$ cat src/rtl/order_3_drain.sv
// ---------------------------------------------------------------------------
// order_3_drain
//
// Consumer end of the 3-element sort path. Accepts one sorted triplet per
// input handshake into a 2-entry triplet FIFO, then serializes each triplet
// onto a single-element valid/ready stream, largest element first. Each
// element is tagged with its rank (0,1,2) and a last flag. Every accepted
// triplet is checked for descending order, and order_err latches a
// violation until err_clr.
//
// Ports:
//   clock      in   single clock, rising edge
//   rst_n      in   asynchronous active-low reset
//   in_valid   in   triplet present on indata0..2
//   in_ready   out  block can accept a triplet this cycle
//   indata0    in   largest element  (rank 0)
//   indata1    in   middle element   (rank 1)
//   indata2    in   smallest element (rank 2)
//   out_valid  out  outdata/out_rank/out_last valid
//   out_ready  in   downstream accepts the current element
//   outdata    out  current serialized element
//   out_rank   out  rank of outdata within its triplet
//   out_last   out  high on the rank-2 element
//   order_err  out  sticky flag: an accepted triplet was not descending
//   err_clr    in   synchronous clear of order_err
// ---------------------------------------------------------------------------
module order_3_drain #(
  parameter int DSIZE = 8
) (
  input  logic             clock,
  input  logic             rst_n,
  input  logic             in_valid,
  output logic             in_ready,
  input  logic [DSIZE-1:0] indata0,
  input  logic [DSIZE-1:0] indata1,
  input  logic [DSIZE-1:0] indata2,
  output logic             out_valid,
  input  logic             out_ready,
  output logic [DSIZE-1:0] outdata,
  output logic [1:0]       out_rank,
  output logic             out_last,
  output logic             order_err,
  input  logic             err_clr
);

  // Each entry holds one triplet; element [k] is the rank-k value.
  logic [2:0][DSIZE-1:0] r_mem [2];
  logic                  r_wptr;
  logic                  r_rptr;
  logic [1:0]            r_count;
  logic [1:0]            r_rank;
  logic                  r_err;

  logic                  w_accept;
  logic                  w_pop;
  logic                  w_free;
  logic                  w_bad;
  logic [2:0][DSIZE-1:0] w_head;

  // in_ready depends only on the registered count, so a full buffer never
  // admits a triplet even while its head is being freed this cycle.
  assign in_ready  = (r_count != 2'd2);
  assign out_valid = (r_count != 2'd0);
  assign out_rank  = r_rank;
  assign out_last  = (r_rank == 2'd2);
  assign order_err = r_err;

  assign w_accept = in_valid && in_ready;
  assign w_pop    = out_valid && out_ready;
  assign w_free   = w_pop && (r_rank == 2'd2);
  assign w_bad    = (indata0 < indata1) || (indata1 < indata2);

  // Output element mux: head entry indexed by the rank counter.
  always_comb begin
    w_head  = r_mem[r_rptr];
    outdata = w_head[0];
    case (r_rank)
      2'd1:    outdata = w_head[1];
      2'd2:    outdata = w_head[2];
      default: outdata = w_head[0];
    endcase
  end

  always_ff @(posedge clock or negedge rst_n) begin
    if (!rst_n) begin
      r_mem[0] <= '0;
      r_mem[1] <= '0;
      r_wptr   <= 1'b0;
      r_rptr   <= 1'b0;
      r_count  <= 2'd0;
      r_rank   <= 2'd0;
      r_err    <= 1'b0;
    end else begin
      if (w_accept) begin
        r_mem[r_wptr] <= {indata2, indata1, indata0};
        r_wptr        <= ~r_wptr;
      end

      // Rank walks 0,1,2 per popped element; the final pop frees the head.
      if (w_pop) begin
        if (r_rank == 2'd2) begin
          r_rank <= 2'd0;
          r_rptr <= ~r_rptr;
        end else begin
          r_rank <= r_rank + 2'd1;
        end
      end

      // Accept and head-free in one cycle leave the occupancy unchanged.
      case ({w_accept, w_free})
        2'b10:   r_count <= r_count + 2'd1;
        2'b01:   r_count <= r_count - 2'd1;
        default: r_count <= r_count;
      endcase

      // A violating accept takes priority over a coincident clear.
      if (w_accept && w_bad) begin
        r_err <= 1'b1;
      end else if (err_clr) begin
        r_err <= 1'b0;
      end
    end
  end

endmodule

$ cat config.mk
export PLATFORM = ihp-sg13g2
export DESIGN_NAME = order_3_drain
export DESIGN_NICKNAME = d
export VERILOG_FILES = /design/src/rtl/order_3_drain.sv
export SDC_FILE = /design/constraint.sdc
export NUM_CORES = 1
export LEC_CHECK = 0
export BUFFER_PORTS_ARGS = -buffer_cell sg13g2_buf_4
export CORE_UTILIZATION = 59
export CTS_BUF_LIST = sg13g2_buf_8
export CTS_CLUSTER_SIZE = 5
export DETAILED_ROUTE_END_ITERATION = 7
export PLACE_DENSITY = 0.84
export SYNTH_ARGS = -nofsm -noshare
export SYNTH_HDL_FRONTEND = slang
export SYNTH_SLANG_ARGS = --single-unit
$ cat constraint.sdc
create_clock -name clock -period 1.45 [get_ports clock]
set_clock_uncertainty 0.1 [all_clocks]
set_input_delay 0.3625 -clock clock [delete_from_list [all_inputs] [get_ports clock]]
set_output_delay 0.3625 -clock clock [all_outputs]
set_load 0.02 [all_outputs]
# == Yosys cells after proc, flatten, opt, wreduce, memory -nomap -nowiden ==
# Cells that the tools add are included.
# op_classes
n_addsub,3
multipliers,0
div_mod_pow,0
order_cmp,5
n_eq_ne,5
shift,0
mux,11
bitwise_logic,4
n_reduce_logical,10
# ops
operator,count
two-way mux 24 bit,4
bitwise mux 48 bit,1
demux 24 bit (select 1 bit),1
less-than comparator 8 bit,2
one-hot mux 8 bit (2 select lines),1
nonzero test 2 bit,3
logical AND 1 bit,5
adder 2 x 1 -> 2 bit (second input constant),2
equality test 2 x 1 -> 1 bit (second input constant),2
equality test 2 bit (second input constant),2
>= comparator 2 bit (second input constant),2
inverter 1 -> 2 bit,2
one-hot mux 2 bit (2 select lines),1
less-than comparator 2 x 1 -> 1 bit (second input constant),1
two-way mux 1 bit,2
two-way mux 2 bit,1
!= test 2 bit (second input constant),1
inverter 1 bit,2
AND reduction 2 bit,1
subtractor 2 x 1 -> 2 bit (second input constant),1
logical OR 1 bit,1
# word_totals
ff_bits,55
latchBits,0
mem_bits_rw,0
rom_bits,0
inputBits,29
out_inout_bits,14
word_cells,49
mem_count,0

# == Longest topological paths before layout ==
# Gate-level depths: netlist (run 1).
# depth
word_depth,6
depth_mapped,7
mapped_depth_nobuf,6

# == Least setup slack after synthesis (run 1) ==
# Ideal clock, no wire load.
# synth_timing
path_type,reg2out
from,"register r_rank[0], in the netlist out_rank[0]"
to,output port outdata[3]
arrival_time_ns,0.938
required_ns,0.988
path_slack_ns,0.050
path_stages_with_launch,5
path_buffers,2
cell_sequence,dfrbpq_1 > buf_4 > buf_2 > mux2_1 > mux4_1
# synth_via
elab_chain_len,2
elab_cells_between_ends,3
classes_between,2 x eq/ne; 1 x mux
# synth_lines
item,line_no,text
from (decl),51,logic [1:0] r_rank;
from (signal assigned),105,r_rank <= r_rank + 2'd1;
equality test 2 bit or equality test 2 x 1 -> 1 bit (tied branches),77,case (r_rank)
one-hot mux 8 bit (2 select lines) (*),77,
to (decl),39,"output logic [DSIZE-1:0] outdata,"
# Mark *: on every way between the ends. The rest lies on a longest branch, timed or not.

# == Final worst setup path (run 1) ==
# Same ends and word-level chain as after synthesis.

==> results.md, run 1 <==
- Final wirelength: 9.321 mm
- Clock network fraction of total power: 11.2%
- RePlAce Congestion: 0.4733
- Relative slew slack: 90.52%
- Remaining antenna violation count: 0
- ANT cells: 0
- Crit path kind: flip-flop to primary output
- Leak: 189.0 nW
- Clk buf depth: 2
- Sequential Power Share: 47.2%
- Reg2reg path depth: 8
- Top-area cell type share of the netlist area: 50.84%
- Mapped Area: 0.005300 sq mm
- Tap Count: 0
- Pint: 5.491 mW
- Post-layout util: 75.62%
- RSZ-0062 raised after global routing: true
- Clock sink count: 55
- Post-Place Cell Area: 0.006098 sq mm
- Layout cell share with drive strength beyond 1: 24.84%
- CTS clock-pin slew for the worst setup and hold paths: 30 ps
- Port bufs: 42
- R2r startpoint: r_count[0]$_DFFE_PN0P_
- DRT Pass-1 Iters: 4
- Most common cell in the netlist: mux2_1
- Synth unique cells: 28
- Hold Vio Cnt, Final: 0
- Failing checks: negative setup slack
- Post-synthesis instance total: 244
- Critical R2R Capture: r_mem[5]$_DFFE_PN0P_
- Via density: 6.481
- Top_reg_cell synth: dfrbpq_1
- Rows: 24
- Initial DRC Count: 103
- Psw: 1.760 mW
- Layout net count: 344
- Dpl hpwl: 7.389 mm
- Switching Share: 24.27%
- Via count: 2035
- Setup Viol. Count Final: 7
- Num CTS Buffers: 9
- Synth area leaders: dfrbpq_1 (51%), mux2_1 (23%), mux4_1 (5.8%)
- CP endpoint kind: primary output
- Top cells by count, synth: mux2_1 (66), dfrbpq_1 (55), o21ai_1 (20), nand2_1 (17), inv_1 (12)
- Yosys top cell by area: dfrbpq_1
- Drt drc: 0
- Max Cap Violations: 0
- Hold Path Origin: r_mem[11]$_DFFE_PN0P_
- CP Max Fanout: 8
- Total Die Area: 0.01684 sq mm
- WHS Endpoint: r_mem[11]$_DFFE_PN0P_
- I/O pin count: 43
- CP Data Arrival Time: 1010 ps
- Hold Path Class: flip-flop to flip-flop
- Height of the chip: 129.8 microns
- Routed wire per std cell: 29.68 microns
- Status: finished with violations
- First-pass GRT wire length: 14.98 mm
- Max-fanout violation count: 0
- Fin crit period: 1469 ps
- Pin count of the biggest net entering global routing: 9
- Synth-to-Final Area Change: 21.77%
- Die X: 129.8 microns
- Combinational fraction of design power: 41.6%
- Post-synthesis sequential area ratio: 50.84%
- # fillers: 329
- Clk Latency, worst-skew pair: 180 ps
- Hold path cells: 2
- Vias in the first global route: 2201
- FMAX: 680.8 MHz
- Worst vdd ir: 8454 uV
- Synthesized Nets: 273
- Seq cells post-synth: 55
- CTS tree: done
- Syn avg cell area: 21.72 sq um
- Setup crit start kind: flip-flop
- Grt total ovfl: 0
- Starting density of the core: 62.10%
- Warnings, synthesis: 1
- Root Buffer Master: buf_8
- Tot GR Track Use: 7.915%
- PwrDens: 1124 mW/mm^2
- Pins Over Slew Limit: 0
- Design Area, Final: 0.006454 sq mm
- Htree depth: 3
- Total design power: 7.251 mW
- Final period utilization: 101.3%
- Worst Tran Pin Value: 237.8 ps
- Initial antenna violation count: 0
- Post-route setup slack: -18.80 ps
- Core area: 0.008535 sq mm
- Crit path required time: 990 ps
- R2R Setup Slk: 250 ps
-- timing repair --
item	in CTS	in global routing
setup buffers	0	2
hold buffers	0	0
hold endpoints to repair	0	0
resized for setup	8	3
endpoints found under the setup margin	8	8
-- metal layers --
layer,track usage [%],wire length (microns)
Metal5,0,0
Metal4,0.1101,216
Metal3,11.23,3651
Metal2,21.70,5454
-- cell usage in the layout (no fill, tap or decap), types with 2 or more instances in the layout --
| master | Yosys | layout |
|---|---|---|
| nand2b_1 | 9 | 9 |
| dfrbpq_1 | 55 | 54 |
| buf_8 | 2 | 17 |
| and2_1 | 3 | 3 |
| a221oi_1 | 4 | 4 |
| nor2_1 | 3 | 3 |
| mux2_1 | 66 | 66 |
| nand2_1 | 17 | 17 |
| mux2_2 | 4 | 4 |
| nor2b_1 | 5 | 5 |
| a22oi_1 | 4 | 4 |
| buf_1 | 4 | 14 |
| o21ai_1 | 20 | 20 |
| nor4_1 | 2 | 2 |
| nand3_1 | 2 | 2 |
| nand2_2 | 2 | 2 |
| xnor2_1 | 3 | 3 |
| buf_4 | 2 | 41 |
| buf_16 | 0 | 3 |
| inv_1 | 12 | 13 |
| a21oi_1 | 4 | 4 |
| buf_2 | 5 | 7 |
| nor3_1 | 3 | 3 |
| mux4_1 | 8 | 8 |
-- power by group through the flow --
stage | logic, mW | registers (mW) | clock network (mW)
after floorplan | 1.93 | 3.32 | 0
after global placement | 2.73 | 3.41 | 0
after detailed placement | 2.78 | 3.44 | 0
after CTS | 2.94 | 3.43 | 0.824
after global routing | 3.21 | 3.49 | 0.877
final | 3.02 | 3.42 | 0.812
-- final cells by class --
class	count	area (sq um)	area share, %
multi-input cells	163	2379	36.86
repair buffers	73	1085	16.81
clock inverters	1	5.443	0.08434
clock buffers	9	212.3	3.289
inverters	13	76.20	1.181
flip-flops and latches	55	2696	41.78
-- kinds of logic after synthesis --
group / after synthesis / synth area share [%]
AOI/OAI and AO/OA: 33 / 6.262
xor gates and xnor gates: 3 / 0.8217
buffers and inverters: 26 / 4.279
DFF: 55 / 50.84
muxes: 78 / 29.85
and+or+nand+nor: 49 / 7.943
-- sequential cells by signal (all words and copies together) (netlist names) --
register and flops:
order_err 1, out_rank 2, r_count 2, r_mem 48, r_rptr 1, r_wptr 1
-- how the worst max path moves through the flow --
stage                                        from               endpoint  slack [ps]  cells after the start
after CTS                 out_rank[0]$_DFFE_PN0P_             outdata[2]         -30                      5
after global placement    out_rank[0]$_DFFE_PN0P_             outdata[7]         150                      5
after detailed placement               indata1[2]  order_err$_DFFE_PN0P_         100                      7
final                     out_rank[0]$_DFFE_PN0P_             outdata[3]         -20                      5
after global routing      out_rank[0]$_DFFE_PN0P_             outdata[2]         -70                      5
after floorplan           out_rank[0]$_DFFE_PN0P_             outdata[3]          50                      4
-- metrics by stage --
stage / hold WS (ps) / setup slack [ps] / TNS (ps) / cells
CTS: 191.6 / -32.59 / -133.9 / 312
global route: 211.1 / -65.81 / -421.0 / 314
finish: 191.9 / -18.80 / -81.52 / 314
global placement: 173.9 / 154.3 / 0 / 301
floorplan: 162.3 / 49.78 / 0 / 244
detailed placement: 183.6 / 96.52 / 0 / 302
-- critical path, stage by stage, from the launching register on --
cell and delay [ps]:
dfrbpq_2 210, buf_8 100, buf_16 80, mux2_1 150
mux4_1 210, buf_8 90
No activity file was read; power rests on OpenSTA's default activity.
==> run 2, diff against run 1 <==
Settings changed: MAX_ROUTING_LAYER set to Metal4.
==> results.md, run 2 (synthesized netlist as in run 1, its figures left out) <==
- Drt drc: 0 (unchanged)
- Routed wire per std cell: 29.59 microns (was 29.68 microns)
- Layout cell share with drive strength beyond 1: 24.84% (unchanged)
- R2r startpoint: r_count[0]$_DFFE_PN0P_ (unchanged)
- CP max stage delay: 210 ps (about the same)
- RSZ-0062 raised after global routing: true (unchanged)
- Layout net count: 344 (unchanged)
- Relative slew slack: 90.63% (was 90.52%)
- Metal4 wire length: 219 microns (was 216 microns)
- CP Data Arrival Time: 1010 ps (about the same)
- CTS tree: done (unchanged)
- Max Cap Violations: 0 (unchanged)
- CP Max Fanout: 8 (unchanged)
- FMAX: 681.4 MHz (was 680.8 MHz)
- Hold Worst Slack: 190.3 ps (was 191.9 ps)
- Status: finished with violations (unchanged)
- Clk buf depth: 2 (unchanged)
- Worst vdd ir: 8416 uV (was 8454 uV)
- Post-route setup slack: -17.57 ps (was -18.80 ps)
- Htree depth: 3 (unchanged)
- Initial DRC Count: 97 (was 103)
- Total Die Area: 0.01684 sq mm (unchanged)
- Max reg flops: 48 (unchanged)
- Failing checks: negative setup slack (unchanged)
- Rows: 24 (unchanged)
- Tap Count: 0 (unchanged)
- Worst Tran Pin Value: 234.9 ps (was 237.8 ps)
- ANT cells: 0 (unchanged)
- Design Area, Final: 0.006454 sq mm (unchanged)
- I/O pin count: 43 (unchanged)
- PwrDens: 1124 mW/mm^2 (about the same)
- Most flop-heavy register: r_mem (unchanged)
- Leak: 189.0 nW (unchanged)
- First-pass GRT wire length: 15.00 mm (was 14.98 mm)
- Crit path kind: flip-flop to primary output (unchanged)
- Metal2 WL: 5.432 mm (was 5.454 mm)
- Clock sink count: 55 (unchanged)
- Remaining antenna violation count: 0 (unchanged)
- Via count: 2046 (was 2035)
- Dpl hpwl: 7.389 mm (unchanged)
- CP cell instances: buf_8 > buf_16 > mux2_1 > mux4_1 > buf_8 (unchanged)
- Number of buffers and inverters on the critical path: 3 (unchanged)
- Grt total ovfl: 0 (unchanged)
- TNS Setup: -76.58 ps (was -81.52 ps)
- Setup crit start kind: flip-flop (unchanged)
- Fin crit period: 1468 ps (was 1469 ps)
- Place WS: 96.52 ps (unchanged)
- DR WL Metal3: 3.638 mm (was 3.651 mm)
- Final wirelength: 9.290 mm (was 9.321 mm)
- Die X: 129.8 microns (unchanged)
- DRT Pass-1 Iters: 4 (unchanged)
- CTS clock-pin slew for the worst setup and hold paths: 30 ps (about the same)
- RePlAce Congestion: 0.5844 (was 0.4733)
- Pin count of the biggest net entering global routing: 9 (unchanged)
- CP endpoint kind: primary output (unchanged)
- CP startpoint: out_rank[0]$_DFFE_PN0P_ (unchanged)
- Via density: 6.516 (was 6.481)
- Hold_buf cts: 0 (unchanged)
- Hold Path Origin: r_mem[9]$_DFFE_PN0P_ (was r_mem[11]$_DFFE_PN0P_)
- Vias in the first global route: 2233 (was 2201)
- Clk Latency, worst-skew pair: 180 ps (about the same)
- Max-fanout violation count: 0 (unchanged)
- Initial antenna violation count: 0 (unchanged)
- CP dominant cell by count: buf_8 (unchanged)
- Port bufs: 42 (unchanged)
- Post-Place Cell Area: 0.006098 sq mm (unchanged)
- Num CTS Buffers: 9 (unchanged)
- Pins Over Slew Limit: 0 (unchanged)
- Root Buffer Master: buf_8 (unchanged)
- Synth-to-Final Area Change: 21.77% (unchanged)
- Most frequent cells in the layout: mux2_1 (66), dfrbpq_1 (54), buf_4 (41) (unchanged)
- Starting density of the core: 62.10% (unchanged)
- Setup Viol. Count Final: 7 (unchanged)
- Crit path required time: 990 ps (about the same)
- Worst path slowest cell: dfrbpq_2 (unchanged)
- Crit path max-delay family: multiplexers (unchanged)
- Height of the chip: 129.8 microns (unchanged)
- Core area: 0.008535 sq mm (unchanged)
- Final period utilization: 101.2% (was 101.3%)
- Commonest non-fill, non-tap cell in the layout: mux2_1 (unchanged)
- Tot GR Track Use: 11.05% (was 7.915%)
- Hold Path Class: flip-flop to flip-flop (unchanged)
- Hold Vio Cnt, Final: 0 (unchanged)
==> run 2: cell counts in the layout (fill, tap and decap cells not counted) <==
No cell type changed its count.
==> run 2: cell type report <==
type / instances / area, sq um
Clock buffer: 9 / 212.3
Clock inverter: 1 / 5.443
Fill cell: 329 / 2081
Inverter: 13 / 76.20
Multi-Input combinational cell: 163 / 2379
Sequential cell: 55 / 2696
Timing Repair Buffer: 73 / 1085
==> run 2: per-stage QoR <==
step / utilization (%) / power, mW / std cells
final: 75.62 / 7.252 / 314
after global routing: 75.62 / 7.585 / 314
after CTS: 74.83 / 7.191 / 312
after detailed placement: 71.45 / 6.221 / 302
after global placement: 71.36 / 6.135 / 301
after floorplan: - / 5.253 / 244
==> run 2: repair_timing <==
action / CTS / global route
setup buffers: 0 / 2
gates cloned: 0 / 0
resized for setup: 8 / 3
setup endpoints to repair: 8 / 8
pin swaps: 0 / 0
==> run 2: metal layers <==
| metal | vias up | GRT usage, % | share of wire, % |
|---|---|---|---|
| Metal4 | 0 | 0.2478 | 2.4 |
| Metal3 | 36 | 11.19 | 39 |
| Metal2 | 944 | 21.67 | 58 |
| Metal1 | 1066 | - | - |
| Metal5 | - | - | 0 |
==> run 2: report_power, final <==
part / switching (mW) / internal (mW)
combinational: 1.07 / 1.94
clock: 0.349 / 0.459
sequential: 0.340 / 3.09
total: 1.76 / 5.49
==> run 2: path summary, 6_finish.rpt <==
path                                               to  slack [ps]  depth (start not counted)
worst min register to register   r_mem[9]$_DFFE_PN0P_         190                          2
worst max-delay path                       outdata[3]         -20                          5
min in group asynchronous       r_mem[39]$_DFFE_PN0P_         280                          1
worst min-delay path             r_mem[9]$_DFFE_PN0P_         190                          2
worst max register to register   r_mem[5]$_DFFE_PN0P_         250                          8
max in group asynchronous       r_mem[35]$_DFFE_PN0P_         580                          3
==> run 2: worst register-to-register path: stages (launching register included) <==
cell and delay (ps):
dfrbpq_1 220, inv_4 40, nand2_2 80, nand3_1 80, buf_4 140, buf_1 100
buf_1 160, nand2_1 90, o21ai_1 50
==> run 3, diff against run 2 <==
Settings changed: CORE_UTILIZATION 59 to 45, PLACE_DENSITY 0.84 to 0.66.
==> results.md, run 3 (synthesized netlist as in run 1, its figures left out) <==
- Failing checks: negative setup slack (unchanged)
- Root Buffer Master: buf_8 (unchanged)
- CTS tree: done (unchanged)
- Starting density of the core: 46.37% (was 62.10%)
- Max Cap Violations: 0 (unchanged)
- Htree depth: 3 (unchanged)
- FMAX: 662.9 MHz (was 681.4 MHz)
- Layout net count: 345 (was 344)
- Max-fanout violation count: 0 (unchanged)
- Routed wire per std cell: 28.69 microns (was 29.59 microns)
- CP dominant cell by count: buf_4 (was buf_8)
- PwrDens: 1098 mW/mm^2 (was 1124 mW/mm^2)
- Design Area, Final: 0.006307 sq mm (was 0.006454 sq mm)
- TNS Setup: -311.8 ps (was -76.58 ps)
- Final period utilization: 104.0% (was 101.2%)
- Max reg flops: 48 (unchanged)
- DRT Pass-1 Iters: 4 (unchanged)
- Metal2 global-route usage: 17.12% (was 21.67%)
- R2R Setup Slk: 260 ps (was 250 ps)
- CP Data Arrival Time: 1050 ps (was 1010 ps)
- RePlAce Congestion: 0.5802 (was 0.5844)
- Tap Count: 0 (unchanged)
- Drt drc: 0 (unchanged)
- CTS clock-pin slew for the worst setup and hold paths: 30 ps (about the same)
- Synth-to-Final Area Change: 19.00% (was 21.77%)
- Total Die Area: 0.02060 sq mm (was 0.01684 sq mm)
- Hold Vio Cnt, Final: 0 (unchanged)
- Layout cell share with drive strength beyond 1: 24.76% (was 24.84%)
- Crit path max-delay family: multiplexers (unchanged)
- Dpl hpwl: 7.183 mm (was 7.389 mm)
- Die X: 143.5 microns (was 129.8 microns)
- CP Max Fanout: 8 (unchanged)
- Worst Tran Pin Value: 239.1 ps (was 234.9 ps)
- Commonest non-fill, non-tap cell in the layout: mux2_1 (unchanged)
- Grt total ovfl: 0 (unchanged)
- Place WS: 6.023 ps (was 96.52 ps)
- Hold_buf cts: 0 (unchanged)
- Core area: 0.01143 sq mm (was 0.008535 sq mm)
- CP max stage delay: 250 ps (was 210 ps)
- Remaining antenna violation count: 0 (unchanged)
- Initial antenna violation count: 0 (unchanged)
- Most frequent cells in the layout: mux2_1 (66), dfrbpq_1 (54), buf_4 (46) (was mux2_1 (66), dfrbpq_1 (54), buf_4 (41))
- Setup Viol. Count Final: 8 (was 7)
- CP cell instances: buf_4 > mux2_1 > mux4_1 > buf_4 (was buf_8 > buf_16 > mux2_1 > mux4_1 > buf_8)
- Via density: 6.187 (was 6.516)
- Initial DRC Count: 149 (was 97)
- Relative slew slack: 90.46% (was 90.63%)
- Pins Over Slew Limit: 0 (unchanged)
- Num CTS Buffers: 9 (unchanged)
- I/O pin count: 43 (unchanged)
- Worst vdd ir: 9408 uV (was 8416 uV)
- Metal3 Resource Use GR: 9.430% (was 11.19%)
- Fin crit period: 1508 ps (was 1468 ps)
- Crit path required time: 990 ps (about the same)
- Most flop-heavy register: r_mem (unchanged)
- Via count: 1949 (was 2046)
- Height of the chip: 143.5 microns (was 129.8 microns)
- RSZ-0062 raised after global routing: true (unchanged)
- Leak: 366.4 nW (was 189.0 nW)
- Rows: 28 (was 24)
- CP endpoint kind: primary output (unchanged)
- Hold Path Class: flip-flop to flip-flop (unchanged)
- Final wirelength: 9.036 mm (was 9.290 mm)
- Tot GR Track Use: 8.904% (was 11.05%)
- ANT cells: 0 (unchanged)
- Status: finished with violations (unchanged)
- Most Crowded Layer GR: Metal2 (unchanged)
- Post-route setup slack: -58.42 ps (was -17.57 ps)
- Worst path slowest cell: dfrbpq_2 (unchanged)
- Port bufs: 42 (unchanged)
- Pin count of the biggest net entering global routing: 9 (unchanged)
- Metal4 Track Usage GR: 0% (was 0.2478%)
- Post-Place Cell Area: 0.006047 sq mm (was 0.006098 sq mm)
- First-pass GRT wire length: 14.44 mm (was 15.00 mm)
- Hold Worst Slack: 187.0 ps (was 190.3 ps)
- Setup crit start kind: flip-flop (unchanged)
- Clock sink count: 55 (unchanged)
- Clk buf depth: 2 (unchanged)
- Vias in the first global route: 2224 (was 2233)
- Crit path kind: flip-flop to primary output (unchanged)
- Number of buffers and inverters on the critical path: 2 (was 3)
- Clk Latency, worst-skew pair: 170 ps (was 180 ps)
==> run 3: changes by cell type in the layout (fill, tap and decap cells not counted) <==
| cell | before | now |
|---|---|---|
| buf_1 | 14 | 15 |
| buf_4 | 41 | 46 |
| buf_8 | 17 | 12 |
| buf_2 | 7 | 10 |
| buf_16 | 3 | 0 |
==> run 3: worst register-to-register path, stage delays in order, from the launching register on <==
cell      delay, ps
dfrbpq_1        240
inv_4            40
nand2_2          50
nand3_1         230
buf_1           230
mux2_1          170
==> run 3: stage by stage <==
step           power (mW)  util [%]  cells
4_1_cts             6.996     55.13    315
2_1_floorplan       5.253         -    244
3_3_place_gp        6.092     52.90    304
5_1_grt             7.305     55.17    315
3_5_place_dp        6.136     52.90    304
6_report            6.927     55.17    315
==> run 3: final timing paths <==
| kind | startpoint | endpoint | depth (start not counted) |
|---|---|---|---|
| max in group asynchronous | rst_n | r_mem[25]$_DFFE_PN0P_ | 3 |
| min | r_mem[20]$_DFFE_PN0P_ | r_mem[20]$_DFFE_PN0P_ | 2 |
| min reg2reg | r_mem[20]$_DFFE_PN0P_ | r_mem[20]$_DFFE_PN0P_ | 2 |
| min in group asynchronous | rst_n | r_mem[11]$_DFFE_PN0P_ | 1 |
| max reg2reg | r_count[0]$_DFFE_PN0P_ | r_mem[6]$_DFFE_PN0P_ | 5 |
| max | out_rank[0]$_DFFE_PN0P_ | outdata[4] | 4 |
==> run 3: cell type report <==
| class | count | area [sq um] |
|---|---|---|
| flip-flops and latches | 55 | 2696 |
| multi-input cells | 163 | 2379 |
| inverters | 13 | 76.20 |
| clock buffers | 9 | 212.3 |
| clock inverters | 1 | 5.443 |
| fillers | 606 | 5124 |
| repair buffers | 74 | 938.0 |
==> run 3: metal layers <==
metal,vias to the layer above,wire (microns)
Metal1,1072,-
Metal2,867,5213
Metal4,0,73
Metal3,10,3749
Metal5,-,0
==> run 3: power breakdown <==
part / internal [mW] / switching (mW) / total (mW)
combinational: 1.71 / 1.01 / 2.73
sequential: 3.09 / 0.313 / 3.40
clock: 0.459 / 0.340 / 0.799
==> run 3: timing repair <==
item                                    CTS  global route
endpoints found under the setup margin    8             8
gates resized for setup                   6             1
setup buffers                             1             1
cloned                                    0             0
